### config.mk
export PLATFORM = ihp-sg13g2
export DESIGN_NAME = reset_sequencer_flat
export DESIGN_NICKNAME = d
export VERILOG_FILES = /design/src/rtl/reset_sequencer_pkg.sv /design/src/rtl/reset_sequencer_if.sv /design/src/rtl/bit_synchronizer.sv /design/src/rtl/reset_sequencer.sv /design/src/flat_wrapper.sv
export SDC_FILE = /design/constraint.sdc
export NUM_CORES = 1
export LEC_CHECK = 0
export BUFFER_PORTS_ARGS = -buffer_cell sg13g2_buf_2
export CORE_MARGIN = 25
export CORE_UTILIZATION = 39
export CTS_CLUSTER_SIZE = 4
export DETAILED_ROUTE_END_ITERATION = 10
export PLACE_DENSITY = 0.64
export SLEW_MARGIN = 10
export SYNTH_ARGS = -nofsm -noshare
export SYNTH_HDL_FRONTEND = slang
export SYNTH_SLANG_ARGS = --single-unit
### constraint.sdc
create_clock -name i_clock -period 2.9 [get_ports i_clock]
set_clock_uncertainty 0.2 [all_clocks]
set_input_delay 0.87 -clock i_clock [delete_from_list [all_inputs] [get_ports i_clock]]
set_output_delay 0.87 -clock i_clock [all_outputs]
set_load 0.02 [all_outputs]
### src/rtl/reset_sequencer_pkg.sv
// Shared types and helpers for the reset sequencer: FSM state encoding,
// microsecond-to-tick conversion and the restart-counter width.
package reset_sequencer_pkg;

  localparam int RESTART_COUNT_WIDTH = 8;

  typedef enum logic [1:0] {
    ST_PHY_RESET,
    ST_PHY_SETTLE,
    ST_RELEASE,
    ST_RUN
  } state_t;

  function automatic int us_to_ticks(input int clock_hz, input int us);
    return (clock_hz / 1000000) * us;
  endfunction

  function automatic int max4(input int a, input int b, input int c, input int d);
    int m;
    m = a;
    if (b > m) m = b;
    if (c > m) m = c;
    if (d > m) m = d;
    return m;
  endfunction

endpackage

### src/rtl/reset_sequencer_if.sv
// Control/status bundle between the reset sequencer (master) and the
// logic that supplies lock/link status and consumes the domain resets (slave).
interface reset_sequencer_if #(
  parameter int P_CHANNELS = 4
);
  import reset_sequencer_pkg::*;

  logic                           i_soft_reset;
  logic [P_CHANNELS-1:0]          i_lock;
  logic                           i_link_up;
  logic                           o_phy_reset_n;
  logic [P_CHANNELS-1:0]          o_reset;
  logic                           o_ready;
  logic [RESTART_COUNT_WIDTH-1:0] o_restart_count;

  modport master (
    input  i_soft_reset, i_lock, i_link_up,
    output o_phy_reset_n, o_reset, o_ready, o_restart_count
  );

  modport slave (
    output i_soft_reset, i_lock, i_link_up,
    input  o_phy_reset_n, o_reset, o_ready, o_restart_count
  );

endinterface

### src/rtl/bit_synchronizer.sv
// Two-flop synchroniser for asynchronous status bits; each bit is
// synchronised independently, so multi-bit inputs must not be buses.
module bit_synchronizer #(
  parameter int WIDTH = 1
) (
  input  logic             i_clock,
  input  logic             i_reset_n,
  input  logic [WIDTH-1:0] i_data,
  output logic [WIDTH-1:0] o_data
);

  logic [WIDTH-1:0] meta;

  // NOTE: flops use non-blocking assignments so both stages sample the
  // pre-edge values; blocking here would collapse the chain to one flop.
  always_ff @(posedge i_clock or negedge i_reset_n) begin
    if (!i_reset_n) begin
      meta   <= '0;
      o_data <= '0;
    end else begin
      meta   <= i_data;
      o_data <= meta;
    end
  end

endmodule

### src/rtl/reset_sequencer.sv
// Power-on / recovery reset sequencer: PHY reset, settle, then lock-gated
// per-channel releases. Define RESET_SEQUENCER_LINK_WATCHDOG_EN for the link watchdog.
module reset_sequencer
  import reset_sequencer_pkg::*;
#(
  parameter int P_CLOCK_FREQUENCY_HZ = 125000000,
  parameter int P_CHANNELS           = 4,
  parameter int P_PHY_RESET_US       = 10000,
  parameter int P_PHY_SETTLE_US      = 20000,
  parameter int P_STAGE_TICKS        = 16,
  parameter int P_LINK_TIMEOUT_TICKS = 1000000
) (
  input  logic              i_clock,
  input  logic              i_reset_n,
  reset_sequencer_if.master bus
);

  localparam int PHY_TICKS    = us_to_ticks(P_CLOCK_FREQUENCY_HZ, P_PHY_RESET_US);
  localparam int SETTLE_TICKS = us_to_ticks(P_CLOCK_FREQUENCY_HZ, P_PHY_SETTLE_US);
  localparam int CNT_W        = $clog2(max4(PHY_TICKS, SETTLE_TICKS, P_STAGE_TICKS,
                                            P_LINK_TIMEOUT_TICKS) + 1);
  localparam int STAGE_W      = (P_CHANNELS > 1) ? $clog2(P_CHANNELS) : 1;

  localparam logic [CNT_W-1:0]   PHY_LAST    = CNT_W'(PHY_TICKS - 1);
  localparam logic [CNT_W-1:0]   SETTLE_LAST = CNT_W'(SETTLE_TICKS - 1);
  localparam logic [CNT_W-1:0]   STAGE_LAST  = CNT_W'(P_STAGE_TICKS - 1);
  localparam logic [STAGE_W-1:0] LAST_CH     = STAGE_W'(P_CHANNELS - 1);

  state_t                state;
  logic [CNT_W-1:0]      count;
  logic [STAGE_W-1:0]    stage;
  logic [P_CHANNELS-1:0] lock_sync;
  logic                  watchdog_fire;
  logic                  restart_req;
  logic                  loss_hit;
  logic [STAGE_W-1:0]    loss_idx;
  logic [P_CHANNELS-1:0] loss_mask;
  logic                  rel_fire;
  logic [STAGE_W-1:0]    rel_idx;

  bit_synchronizer #(.WIDTH(P_CHANNELS)) u_lock_sync (
    .i_clock  (i_clock),
    .i_reset_n(i_reset_n),
    .i_data   (bus.i_lock),
    .o_data   (lock_sync)
  );

`ifdef RESET_SEQUENCER_LINK_WATCHDOG_EN
  localparam logic [CNT_W-1:0] TIMEOUT_LAST = CNT_W'(P_LINK_TIMEOUT_TICKS - 1);

  logic             link_sync;
  logic [CNT_W-1:0] link_down_count;

  bit_synchronizer #(.WIDTH(1)) u_link_sync (
    .i_clock  (i_clock),
    .i_reset_n(i_reset_n),
    .i_data   (bus.i_link_up),
    .o_data   (link_sync)
  );

  always_ff @(posedge i_clock or negedge i_reset_n) begin
    if (!i_reset_n) begin
      link_down_count <= '0;
    end else if (state != ST_RUN || link_sync || watchdog_fire) begin
      link_down_count <= '0;
    end else begin
      link_down_count <= link_down_count + 1'b1;
    end
  end

  assign watchdog_fire = (state == ST_RUN) && !link_sync && (link_down_count == TIMEOUT_LAST);
`else
  logic unused_link_up;
  assign unused_link_up = bus.i_link_up;
  assign watchdog_fire  = 1'b0;
`endif

  assign restart_req = bus.i_soft_reset || watchdog_fire;

  // Lowest released channel whose lock has dropped; descending scan so index 0 wins.
  always_comb begin
    // NOTE: every combinational output gets a default first so no path infers a latch.
    loss_hit  = 1'b0;
    loss_idx  = '0;
    loss_mask = '0;
    if (state == ST_RELEASE || state == ST_RUN) begin
      for (int k = P_CHANNELS - 1; k >= 0; k--) begin
        if (!bus.o_reset[k] && !lock_sync[k]) begin
          loss_hit = 1'b1;
          loss_idx = STAGE_W'(k);
        end
      end
    end
    for (int k = 0; k < P_CHANNELS; k++) begin
      loss_mask[k] = (k >= int'(loss_idx));
    end
  end

  // Channel 0 may release on the very edge the settle time expires.
  always_comb begin
    rel_fire = 1'b0;
    rel_idx  = stage;
    if (state == ST_PHY_SETTLE) begin
      rel_idx  = '0;
      rel_fire = (count == SETTLE_LAST) && lock_sync[0];
    end else if (state == ST_RELEASE) begin
      rel_fire = lock_sync[stage] && (stage == '0 || count >= STAGE_LAST);
    end
  end

  always_ff @(posedge i_clock or negedge i_reset_n) begin
    if (!i_reset_n) begin
      state               <= ST_PHY_RESET;
      count               <= '0;
      stage               <= '0;
      bus.o_phy_reset_n   <= 1'b0;
      bus.o_reset         <= '1;
      bus.o_ready         <= 1'b0;
      bus.o_restart_count <= '0;
    end else if (restart_req) begin
      state             <= ST_PHY_RESET;
      count             <= '0;
      stage             <= '0;
      bus.o_phy_reset_n <= 1'b0;
      bus.o_reset       <= '1;
      bus.o_ready       <= 1'b0;
      if (bus.o_restart_count != '1) bus.o_restart_count <= bus.o_restart_count + 1'b1;
    end else if (loss_hit) begin
      state       <= ST_RELEASE;
      count       <= '0;
      stage       <= loss_idx;
      bus.o_reset <= bus.o_reset | loss_mask;
      bus.o_ready <= 1'b0;
      if (bus.o_restart_count != '1) bus.o_restart_count <= bus.o_restart_count + 1'b1;
    end else if (rel_fire) begin
      bus.o_reset[rel_idx] <= 1'b0;
      count                <= '0;
      if (rel_idx == LAST_CH) begin
        state       <= ST_RUN;
        bus.o_ready <= 1'b1;
      end else begin
        state <= ST_RELEASE;
        stage <= rel_idx + 1'b1;
      end
    end else begin
      case (state)
        ST_PHY_RESET: begin
          if (count == PHY_LAST) begin
            state             <= ST_PHY_SETTLE;
            count             <= '0;
            bus.o_phy_reset_n <= 1'b1;
          end else begin
            count <= count + 1'b1;
          end
        end
        ST_PHY_SETTLE: begin
          if (count == SETTLE_LAST) begin
            state <= ST_RELEASE;
            count <= '0;
            stage <= '0;
          end else begin
            count <= count + 1'b1;
          end
        end
        ST_RELEASE: begin
          if (count != '1) count <= count + 1'b1;
        end
        default: ;
      endcase
    end
  end

endmodule

### src/flat_wrapper.sv
// flat-port wrapper written by rule: the top's interface ports become plain ports
module reset_sequencer_flat import reset_sequencer_pkg::*;
#(
  parameter int P_CLOCK_FREQUENCY_HZ = 125000000,
  parameter int P_CHANNELS           = 4,
  parameter int P_PHY_RESET_US       = 10000,
  parameter int P_PHY_SETTLE_US      = 20000,
  parameter int P_STAGE_TICKS        = 16,
  parameter int P_LINK_TIMEOUT_TICKS = 1000000
)
  (i_clock, i_reset_n, bus_i_soft_reset, bus_i_lock, bus_i_link_up, bus_o_phy_reset_n, bus_o_reset, bus_o_ready, bus_o_restart_count);
  reset_sequencer_if #(.P_CHANNELS(P_CHANNELS)) bus_i ();
  input  logic i_clock;
  input  logic i_reset_n;
  input wire logic [$bits(bus_i.i_soft_reset)-1:0] bus_i_soft_reset;
  input wire logic [$bits(bus_i.i_lock)-1:0] bus_i_lock;
  input wire logic [$bits(bus_i.i_link_up)-1:0] bus_i_link_up;
  output wire logic [$bits(bus_i.o_phy_reset_n)-1:0] bus_o_phy_reset_n;
  output wire logic [$bits(bus_i.o_reset)-1:0] bus_o_reset;
  output wire logic [$bits(bus_i.o_ready)-1:0] bus_o_ready;
  output wire logic [$bits(bus_i.o_restart_count)-1:0] bus_o_restart_count;
  assign bus_i.i_soft_reset = bus_i_soft_reset;
  assign bus_i.i_lock = bus_i_lock;
  assign bus_i.i_link_up = bus_i_link_up;
  assign bus_o_phy_reset_n = bus_i.o_phy_reset_n;
  assign bus_o_reset = bus_i.o_reset;
  assign bus_o_ready = bus_i.o_ready;
  assign bus_o_restart_count = bus_i.o_restart_count;
  reset_sequencer #(.P_CLOCK_FREQUENCY_HZ(P_CLOCK_FREQUENCY_HZ), .P_CHANNELS(P_CHANNELS), .P_PHY_RESET_US(P_PHY_RESET_US), .P_PHY_SETTLE_US(P_PHY_SETTLE_US), .P_STAGE_TICKS(P_STAGE_TICKS), .P_LINK_TIMEOUT_TICKS(P_LINK_TIMEOUT_TICKS)) u_core (.i_clock(i_clock), .i_reset_n(i_reset_n), .bus(bus_i));
endmodule
* Yosys cells after proc, flatten, opt, wreduce, memory -nomap -nowiden
Index checks and enable logic that the tools add are counted.
** Word-level totals
- Bits in registers :: 48
- Input bits :: 8
- Output and inout bits :: 14
- Word-level logic and storage cells :: 121
** Operators by class
- Add/sub/neg operators :: 3
- Magnitude comparators :: 7
- Eq/ne operators :: 14
- Muxes and demuxes :: 52
- Bitwise operators :: 3
- Reduce and logical (&&, ||, !) cells :: 33
** Operator list (number)
- $mux W22 :: 6
- $pmux W22 S3 :: 1
- $mux W2 :: 17
- $mux W8 :: 3
- $add A22 B1 Y22 const B :: 1
- $eq A22 B21 Y1 const B :: 1
- $eq A22 B22 Y1 const B :: 1
- $ge A22 B4 Y1 const B :: 1
- $ne A22 B22 Y1 const B :: 1
- $mux W1 :: 19
- $mux W4 :: 3
- $ne A5 B3 Y1 const B :: 2
- $add A8 B1 Y8 const B :: 1
- $logic_not A1 Y1 :: 8
- $ne A8 B8 Y1 const B :: 1
- $reduce_bool A4 Y1 :: 2
- $logic_and A1 B1 Y1 :: 7
- $eq A2 B2 Y1 const B :: 3
- $lt A2 B3 Y1 const B :: 2
- $reduce_and A3 Y1 :: 2
- $reduce_bool A2 Y1 :: 3
- $reduce_bool A3 Y1 :: 2
- $reduce_bool A6 Y1 :: 1
- $ne A5 B2 Y1 const B :: 1
- other kinds (18) :: 23

* Logic depth before layout (Yosys ltp)
Gate-level depths: netlist of the first run.
- Word-level depth :: 11
- Gate-level depth with buffers :: 9
- Gate-level depth less buffers :: 6

* Hierarchy
From an unflattened synthesis of the first run, not the netlist that was laid out.
** Second synthesis, totals
- Cell total of the unflattened synthesis :: 285
- Area total of the unflattened synthesis :: 4686.4 sq um
** By module, submodules not included
- reset_sequencer :: times used 1, cells each 277, area an instance 4294.5 sq um, sequential area each 1959.6 sq um
- bit_synchronizer :: times used 1, cells each 8, area an instance 391.9 sq um, sequential area each 391.9 sq um

* Worst setup path before layout of the first run
OpenSTA, ideal clock, no wires.
- Kind :: input -> register
- Start point :: in bus_i_soft_reset
- End point :: reg u_core.count[17]
- Library setup time :: 0.122 ns
- Arrival time :: 1.847 ns
- Required time :: 2.578 ns
- Slack :: 0.731 ns
- Stages on the path :: 8
- Buffers on the path :: 2
- Cell sequence :: buf_1 inv_1 nand2_1 or3_2 nor4_2 buf_8 nand2b_2 o21ai_1
** On the way
- Cells in the longest elaborated chain, start to end :: 2
- Elaborated cells between the ends (all ways) :: 4
- Classes of those cells :: 1 x eq/ne; 1 x mux; 2 x reduce/logical
** Ends and longest elaborated chain
- from (decl) :: RTL line flat_wrapper.sv:15 : input wire logic [$bits(bus_i.i_soft_reset)-1:0] bus_i_soft_reset;
- $ne A5 B3 Y1 (no line) / $reduce_bool A6 Y1 (equally long branches)
- $reduce_and A2 Y1 (no line)
- to (signal assigned) :: RTL line reset_sequencer.sv:153 : count <= count + 1'b1;
- to (signal assigned) :: RTL line reset_sequencer.sv:162 : count <= count + 1'b1;
- to (signal assigned) :: RTL line reset_sequencer.sv:166 : if (count != '1) count <= count + 1'b1;
- to (decl) :: RTL line reset_sequencer.sv:30 : logic [CNT_W-1:0] count;
Several ways; a longest one is shown, not always the timed one.
A chain may end at the register's enable or synchronous reset.

* Final worst setup path of the first run
- Start point :: reg u_core.count[21]
- End point :: reg u_core.count[16]
** On the way
- Cells in the longest elaborated chain, start to end :: 8
- Elaborated cells between the ends (all ways) :: 18
- Classes of those cells :: 1 x order compare; 4 x eq/ne; 8 x mux; 5 x reduce/logical
** Ends and longest elaborated chain
- $ge A22 B4 Y1 :: RTL line reset_sequencer.sv:107 : rel_fire = lock_sync[stage] && (stage == '0 || count >= STAGE_LAST);
- $logic_or A1 B1 Y1 :: RTL line reset_sequencer.sv:107
- $logic_and A1 B1 Y1 :: RTL line reset_sequencer.sv:107
- $mux W1 :: RTL line reset_sequencer.sv:106 : end else if (state == ST_RELEASE) begin
- $mux W1 :: RTL line reset_sequencer.sv:103 : if (state == ST_PHY_SETTLE) begin
- $mux W22 :: RTL line reset_sequencer.sv:135 : end else if (rel_fire) begin
- $mux W22 :: RTL line reset_sequencer.sv:128 : end else if (loss_hit) begin
- $mux W22 :: RTL line reset_sequencer.sv:120 : end else if (restart_req) begin
Several ways; a longest one is shown, not always the timed one.

==> impl_metrics.ini, run 1 <==
[status]
outcome = finished clean

[setup_path]
worstPathMaxFanout = 8
start_kind = flop
worst_r2r_path_depth = 8
crit_path_end_kind = flop
path_cells = nor4_2, and4_1, a221oi_1, buf_1, buf_1, nor4_2, nand2b_2, o21ai_1
cp.arrival_ns = 2.13
crit_required_ns = 2.80
crit_family = simple AND/OR/NAND/NOR gates
worst-path-buf-inv = 2
worst-path-stages = 8
path_class = flop to flop
cpPeakStageDelay_ns = 0.35
cp_slowest_cell = nor4_2
r2r_setup_slack_ns = 0.67

[floorplan]
rows = 30
io_pins = 22
coreArea_mm2 = 0.01295
tap-cell-count = 0
start_util_pct = 39.85
fp.dieH_um = 165.0
die_area_mm2 = 0.02724
die_w_um = 165.0

[grt]
antenna_found_initial = 0
grt.total_usage_pct = 5.005
grt_overflow = 0
grt_max_degree = 9
grt_pass1_wl_um = 15660
grt_pass1_vias = 2506

[sta]
tightestPinTransition_ns = 0.4587
setup_viol = 0
maxSlewViolCount = 0
hold_viol = 0
rsz0062_at_grt = false
fin_crit_sh_pct = 76.79
fin_setup_tns_ns = 0
fin_crit_ns = 2.227
fmax_mhz = 449.1
drv_fanout = 0
maxSlewHeadroom_pct = 81.71

[pwr]
combPwrFrac_pct = 10.3
leakagePower_uw = 0.4865
seqPwrFrac_pct = 71.5
peakVddDrop_mv = 3.211
sw_frac_of_total_pct = 18.69
power.clock.fraction_pct = 18.2
switching_power_uw = 263.2
power.density_mw_per_mm2 = 256.0
p_int_uw = 1144

[cells_and_area]
stdcell_area_mm2 = 0.005499
syn_to_final_growth_pct = 6.538
drive_gt1_share_pct = 13.93
layout.nets = 369
final_cell_mix = dfrbpq_1 (48), o21ai_1 (37), buf_1 (25)
final_cells = 359
antenna_cells = 0
final_common_cell = dfrbpq_1

[synth]
synth_area_leaders = dfrbpq_1 (46%), o21ai_1 (6.5%), nor4_2 (3.4%)
seq_area_frac_synth_pct = 45.56
synth_cell_type_count = 37
syn-num-nets = 324
synth.avg_cell_area_um2 = 16.34
synth_cells = 316
synth_top_area_share_pct = 45.56
netlist_area_mm2 = 0.005162
synth_top_cell_by_area = dfrbpq_1
synth_seq_cells = 48
yosys_warnings = 1

[run]
cap_violations = 0

[route]
drtAntennaViolNets = 0
route.metal3.wl_um = 4443
remaining_drc_errors = 0
vias = 2468
wl_metal4_um = 421
via_per_inst = 6.875
wirelength_um = 9658
wl_per_cell_um = 26.90
drt-initial-drc-count = 181
dr.max_layer_used = Metal5
drt_pre_antenna_iters = 4
wl_metal2_um = 4779

[placement]
place_area_mm2 = 0.005320
place.gp.congestion = 0.4913
portBuffers = 20
dp_cells = 347
place_hpwl_um = 7384

[cts]
cts_setup_buffers = 0
h-tree-depth = 3
clock_sinks = 48
clk_path_buf_depth = 2
clk_pin_slew_ns = 0.05
clockRootBuffer = buf_4
cts_tree = done
cts_buffers = 9
worstSkewPairLatency_ns = 0.23

[hold_path]
holdPathStages = 0
hold_class = flop to flop
-- power by group through the flow --
stage / registers [µW] / clock network (µW) / logic (µW)
CTS: 1010 / 267 / 150
detailed placement: 1020 / 0 / 147
global placement: 1020 / 0 / 146
finish: 1010 / 256 / 146
floorplan: 1040 / 0 / 56.4
global route: 1010 / 291 / 162
-- sequential cells by signal, indices dropped and copies added, names as in the netlist --
signal and cells:
u_core.bus.o_reset 4, u_core.state 2, u_core.bus.o_ready 1, u_core.count 22, u_core.stage 2, u_core.bus.o_phy_reset_n 1, u_core.u_lock_sync.meta 4, u_core.u_lock_sync.o_data 4
u_core.bus.o_restart_count 8
-- metrics by stage --
step	worst slack [ns]	utilization, %	total power [µW]	hold slack [ns]
6_report	0.6731	42.45	1408	0.0008957
5_1_grt	0.4990	42.45	1466	0.01031
4_1_cts	0.6710	42.45	1423	0.005394
3_5_place_dp	0.4622	41.06	1166	-0.01578
3_3_place_gp	0.4470	41.06	1161	-0.01535
2_1_floorplan	0.7307	-	1094	-0.01642
-- cell usage after synthesis --
cell,number
a21o_1,5
a21oi_1,16
a21oi_2,1
a221oi_1,4
a22oi_1,9
and2_1,10
and3_1,3
and4_1,5
and4_2,1
buf_1,6
buf_2,1
buf_4,3
buf_8,5
dfrbpq_1,48
inv_1,16
mux2_1,2
nand2_1,20
nand2b_1,15
nand2b_2,3
nand3_1,13
nand3b_1,5
nand4_1,13
nor2_1,16
nor2_2,1
nor2b_1,1
nor3_1,6
nor3_2,2
nor4_1,13
nor4_2,8
o21ai_1,37
or2_1,7
or2_2,3
or3_1,2
or3_2,1
or4_1,7
xnor2_1,5
xor2_1,3
-- cell type report --
cell class,instances,area [µm²]
Fill cell,811,7455
Multi-Input combinational cell,237,2509
Sequential cell,48,2351
Timing Repair Buffer,49,420.9
Clock buffer,9,130.6
Inverter,16,87.09
-- worst register-to-register path, stage delays in order (launching register included) --
cell and delay (ns):
dfrbpq_1 0.25, nor4_2 0.24, and4_1 0.21, a221oi_1 0.15, buf_1 0.19, buf_1 0.16, nor4_2 0.35, nand2b_2 0.21
o21ai_1 0.13
-- logic make-up after synthesis --
group | share of synthesized area, %
compound gates | 13.84
xor+xnor | 2.250
buf+inv | 5.835
flops | 45.56
mux | 0.7030
simple gates | 31.81
-- what timing repair did --
item                      in CTS  in global routing
hold endpoints to repair       3                  0
hold buffers                   3                  0
gates resized for setup        0                  0
-- worst paths after layout --
| check | start | end |
|---|---|---|
| worst max-delay path | u_core.count[21]$_DFFE_PN0P_ | u_core.count[16]$_DFFE_PN0P_ |
| worst min-delay path | u_core.u_lock_sync.meta[3]$_DFF_PN0_ | u_core.u_lock_sync.o_data[3]$_DFF_PN0_ |
| worst max register to register | u_core.count[21]$_DFFE_PN0P_ | u_core.count[16]$_DFFE_PN0P_ |
| worst min register to register | u_core.u_lock_sync.meta[3]$_DFF_PN0_ | u_core.u_lock_sync.o_data[3]$_DFF_PN0_ |
| max in group asynchronous | i_reset_n | u_core.count[13]$_DFFE_PN0P_ |
| min in group asynchronous | i_reset_n | u_core.bus.o_restart_count[0]$_DFFE_PN0P_ |
-- per-layer routing --
metal | track usage, % | vias up
Metal2 | 12.25 | 1130
Metal4 | 0 | 2
Metal5 | 0 | -
Metal1 | - | 1280
Metal3 | 8.217 | 56
(Power assumes the default switching activity.)
==> inputs of run 2 (changes only) <==
- PLACE_DENSITY: 0.64 -> 0.66
- clock period: 2.9 -> 1.94 ns (I/O delays scaled with it)
==> run 2 against run 1 <==
Register-to-register slack got worse by 0.53 ns. Worst setup slack got worse by 0.53 ns. Largest cell class unchanged. Die area unchanged. Cell area increased by 2.6%. Sequential cell count unchanged. Via count increased by 4.7%. Sequential power increased by 49%. Combinational power increased by 53%.
==> impl_metrics.ini, run 2 (synthesis gave the netlist of run 1 again) <==
[grt]
grt.total_usage_pct = 5.142
grtUsagemetal3_pct = 8.543
top_usage_layer = Metal2
grt_pass1_vias = 2565
grt_max_degree = 9
grt_pass1_wl_um = 16030
antenna_found_initial = 0
grt_overflow = 0
metal4_usage_pct = 0.1523
metal2_usage_pct = 12.30

[setup_path]
worstReg2RegEnd = u_core.count[6]$_DFFE_PN0P_
worstPathMaxFanout = 8
r2r_setup_slack_ns = 0.14
crit_required_ns = 1.84
startpoint = u_core.count[14]$_DFFE_PN0P_
start_kind = flop
r2r-start = u_core.count[14]$_DFFE_PN0P_
cp.arrival_ns = 1.70
crit_path_end_kind = flop
path_cells = nor4_2, and4_1, a221oi_1, buf_2, nor4_2, buf_1, a22oi_1, o21ai_1
path_common_cell = nor4_2
crit_family = simple AND/OR/NAND/NOR gates
path_class = flop to flop
cpPeakStageDelay_ns = 0.23
worst_r2r_path_depth = 8
cp_slowest_cell = dfrbpq_1
worst-path-buf-inv = 2

[hold_path]
min-delay-start = u_core.u_lock_sync.meta[0]$_DFF_PN0_
min_to = u_core.u_lock_sync.o_data[0]$_DFF_PN0_
hold_class = flop to flop
holdPathStages = 0

[cts]
clk_pin_slew_ns = 0.05
h-tree-depth = 3
clockRootBuffer = buf_4
worstSkewPairLatency_ns = 0.23
cts_tree = done
cts_buffers = 9
clk_path_buf_depth = 2
clock_sinks = 48

[route]
drtAntennaViolNets = 0
drt_pre_antenna_iters = 4
wl_per_cell_um = 25.98
drt-initial-drc-count = 184
remaining_drc_errors = 0
wirelength_um = 9846
vias = 2585
via_per_inst = 6.821

[floorplan]
io_pins = 22
tap-cell-count = 0
die_w_um = 165.0
start_util_pct = 39.85
fp.dieH_um = 165.0
coreArea_mm2 = 0.01295
die_area_mm2 = 0.02724
rows = 30

[sta]
fin_crit_ns = 1.797
drv_fanout = 0
fmax_mhz = 556.4
fin_setup_tns_ns = 0
fin_crit_sh_pct = 92.65
hold_viol = 0
maxSlewHeadroom_pct = 87.00
tightestPinTransition_ns = 0.3261
maxSlewViolCount = 0
rsz0062_at_grt = false
setup_viol = 0

[run]
cap_violations = 0

[cells_and_area]
final_cell_mix = dfrbpq_1 (48), buf_1 (39), o21ai_1 (37)
antenna_cells = 0
top_register = u_core.count
layout.nets = 389
drive_gt1_share_pct = 15.30
top_regs = u_core.count x22, u_core.bus.o_restart_count x8
final_common_cell = dfrbpq_1
syn_to_final_growth_pct = 9.279
largest_register_ffs = 22

[placement]
portBuffers = 20
place.gp.congestion = 0.4915
place_hpwl_um = 7666

[pwr]
leakagePower_uw = 0.4784
power.density_mw_per_mm2 = 374.6
peakVddDrop_mv = 3.990
power_uw = 2113

[status]
outcome = finished clean
==> run 2: worst max path at each step <==
stage,to,slack (ns),cells past startpoint
global placement,u_core.count[17]$_DFFE_PN0P_,0.06,9
CTS,u_core.bus.o_reset[1]$_DFFE_PN1P_,0.10,7
floorplan,u_core.count[17]$_DFFE_PN0P_,0.06,8
detailed placement,u_core.count[9]$_DFFE_PN0P_,0.05,9
global route,u_core.count[6]$_DFFE_PN0P_,0.009,8
finish,u_core.count[6]$_DFFE_PN0P_,0.14,8
==> run 2: power by group <==
group | internal (µW) | switching [µW]
sequential | 1450 | 58.8
clock | 171 | 213
combinational | 95.2 | 129
total | 1710 | 401
==> run 2: cell type report <==
cell class | instances | area (µm²)
sequential | 48 | 2351
inverter | 16 | 87.09
timing repair buffer | 69 | 562.5
clock buffer | 9 | 130.6
fill | 797 | 7314
multi-input combinational | 237 | 2509
==> run 2: what timing repair did <==
action,4_1_cts,5_1_grt
setup buffers,0,2
hold buffers,1,0
endpoints found under the setup margin,0,3
hold endpoints to repair,1,0
resized for setup,0,1
==> run 2: metal layers <==
layer / vias up / wire [µm]
Metal1: 1325 / -
Metal2: 1188 / 4877
Metal3: 70 / 4546
Metal4: 2 / 401
Metal5: - / 21
==> run 2: stage by stage <==
| stage | hold slack (ns) | instance area (µm²) | std cells | utilization, % | worst slack, ns |
|---|---|---|---|---|---|
| 2_1_floorplan | -0.01642 | 5162 | 316 | - | 0.05867 |
| 3_3_place_gp | -0.01516 | 5476 | 367 | 42.27 | 0.06482 |
| 3_5_place_dp | -0.01424 | 5476 | 367 | 42.27 | 0.05248 |
| 4_1_cts | 0.001707 | 5623 | 377 | 43.40 | 0.1047 |
| 5_1_grt | 0.003841 | 5641 | 379 | 43.54 | 0.009463 |
| 6_report | 0.0009829 | 5641 | 379 | 43.54 | 0.1427 |
==> inputs of run 3 (changes only) <==
- PLACE_DENSITY: 0.66 -> 0.64
- clock period: 1.94 -> 2.15 ns (I/O delays scaled with it)
==> run 3 against run 2 <==
Maximum frequency down 5.3%. Highest routed layer is now Metal4. Final cell count down 5.0%. Die area unchanged. The flow now finishes with violations (hold timing). Non-clock buffer count down 19. Cell area down 2.2%. Global-route usage down 0.19 points. Worst hold slack worse by 0.0017 ns. Clock power down 9.4%. Critical endpoint is now u_core.count[18]$_DFFE_PN0P_. Count of clock-buffer cells in the layout unchanged. Routed wire length down 2.5%. First-iteration DRC count down 25%.
==> impl_metrics.ini, run 3 (synthesis gave the netlist of run 1 again) <==
[status]
outcome = finished with violations
violations = hold timing

[route]
remaining_drc_errors = 0
drtAntennaViolNets = 0
route.metal3.wl_um = 4401
wl_metal2_um = 4865
via_per_inst = 6.783
vias = 2442
wl_per_cell_um = 26.65
wl_metal4_um = 328
drt_pre_antenna_iters = 4
drt-initial-drc-count = 138
wirelength_um = 9595

[setup_path]
r2r-start = u_core.count[8]$_DFFE_PN0P_
startpoint = u_core.count[8]$_DFFE_PN0P_
start_kind = flop
path_class = flop to flop
crit_required_ns = 2.05
crit_path_end_kind = flop
worstPathMaxFanout = 8
cp.arrival_ns = 1.79

[sta]
fin_crit_ns = 1.898
maxSlewViolCount = 0
maxSlewHeadroom_pct = 85.18
holdWs_ns = -0.0007568
drv_fanout = 0
tightestPinTransition_ns = 0.3717
fmax_mhz = 526.9
fin_setup_tns_ns = 0
setup_ws_ns = 0.2521
fin_crit_sh_pct = 88.28
hold_viol = 1
rsz0062_at_grt = false
setup_viol = 0

[cells_and_area]
syn_to_final_growth_pct = 6.854
drive_gt1_share_pct = 15.00
final_common_cell = dfrbpq_1
fillers = 785
final_cell_mix = dfrbpq_1 (48), o21ai_1 (37), buf_1 (24)
post-route-util_pct = 42.58
antenna_cells = 0
layout.nets = 370
top_regs = u_core.count x22, u_core.bus.o_restart_count x8
top_register = u_core.count
largest_register_ffs = 22

[cts]
clk_path_buf_depth = 2
cts_resized = 0
clock_sinks = 48
clk_pin_slew_ns = 0.05
cts_buffers = 9
clockRootBuffer = buf_4
worstSkewPairLatency_ns = 0.23
h-tree-depth = 3
cts_tree = done

[pwr]
leakagePower_uw = 0.4871
power.density_mw_per_mm2 = 344.5
power_uw = 1900
peakVddDrop_mv = 4.140

[floorplan]
die_w_um = 165.0
coreArea_mm2 = 0.01295
tap-cell-count = 0
rows = 30
io_pins = 22
fp.dieH_um = 165.0
die_area_mm2 = 0.02724
start_util_pct = 39.85

[hold_path]
min-delay-start = u_core.u_lock_sync.meta[1]$_DFF_PN0_
hold_class = flop to flop

[placement]
place_ws_ns = 0.1466
place.gp.congestion = 0.4807
place_hpwl_um = 7440
portBuffers = 20

[grt]
grt_pass1_wl_um = 15210
antenna_found_initial = 0
grt_pass1_vias = 2360
grt.total_usage_pct = 4.949
grt_overflow = 0
grt_max_degree = 9

[run]
cap_violations = 0
-- run 3: cell types whose count changed in the layout (fill, tap and decap cells not counted) --
cell / before / now
buf_8: 0 / 1
buf_1: 39 / 24
buf_2: 29 / 23
buf_4: 9 / 10
-- run 3: worst paths after layout --
check | cells after the start | end | slack (ns)
max | 8 | u_core.count[18]$_DFFE_PN0P_ | 0.25
min | 0 | u_core.u_lock_sync.o_data[1]$_DFF_PN0_ | -0.0008
max reg2reg | 8 | u_core.count[18]$_DFFE_PN0P_ | 0.25
min reg2reg | 0 | u_core.u_lock_sync.o_data[1]$_DFF_PN0_ | -0.0008
max in group asynchronous | 3 | u_core.count[18]$_DFFE_PN0P_ | 0.87
min in group asynchronous | 2 | u_core.stage[1]$_DFFE_PN0P_ | 0.53
-- run 3: per-layer routing --
layer,share of wire [%],track usage (%)
Metal5,0,0
Metal4,3.4,0.08459
Metal3,46,8.086
Metal2,51,12.08
-- run 3: critical path: stages (launching register included) --
cell	delay [ns]
dfrbpq_1	0.26
nand4_1	0.31
nor4_2	0.22
a21oi_2	0.12
nor4_2	0.20
buf_8	0.13
buf_1	0.16
o21ai_1	0.10
o21ai_1	0.05
-- run 3: area by class of cell --
cell class              instances  area, µm²  share of cell area (%)
flip-flops and latches         48       2351                   42.63
repair buffers                 50      437.3                   7.928
clock buffers                   9      130.6                   2.368
inverters                      16      87.09                   1.579
multi-input cells             237       2509                   45.49
-- run 3: repair_timing --
item                       4_1_cts  5_1_grt
hold endpoints to repair         1        0
setup buffers                    0        0
hold buffers                     1        0
setup endpoints to repair        0        0
-- run 3: report_power, final --
part | switching (µW) | internal (µW) | total (µW)
combinational | 111 | 84.6 | 196
sequential | 52.5 | 1300 | 1360
clock | 193 | 154 | 348
total | 357 | 1540 | 1900
-- run 3: through the flow --
| step | area (µm²) | instances |
|---|---|---|
| CTS | 5516 | 360 |
| global placement | 5369 | 350 |
| finish | 5516 | 360 |
| global route | 5516 | 360 |
| detailed placement | 5369 | 350 |
| floorplan | 5162 | 316 |
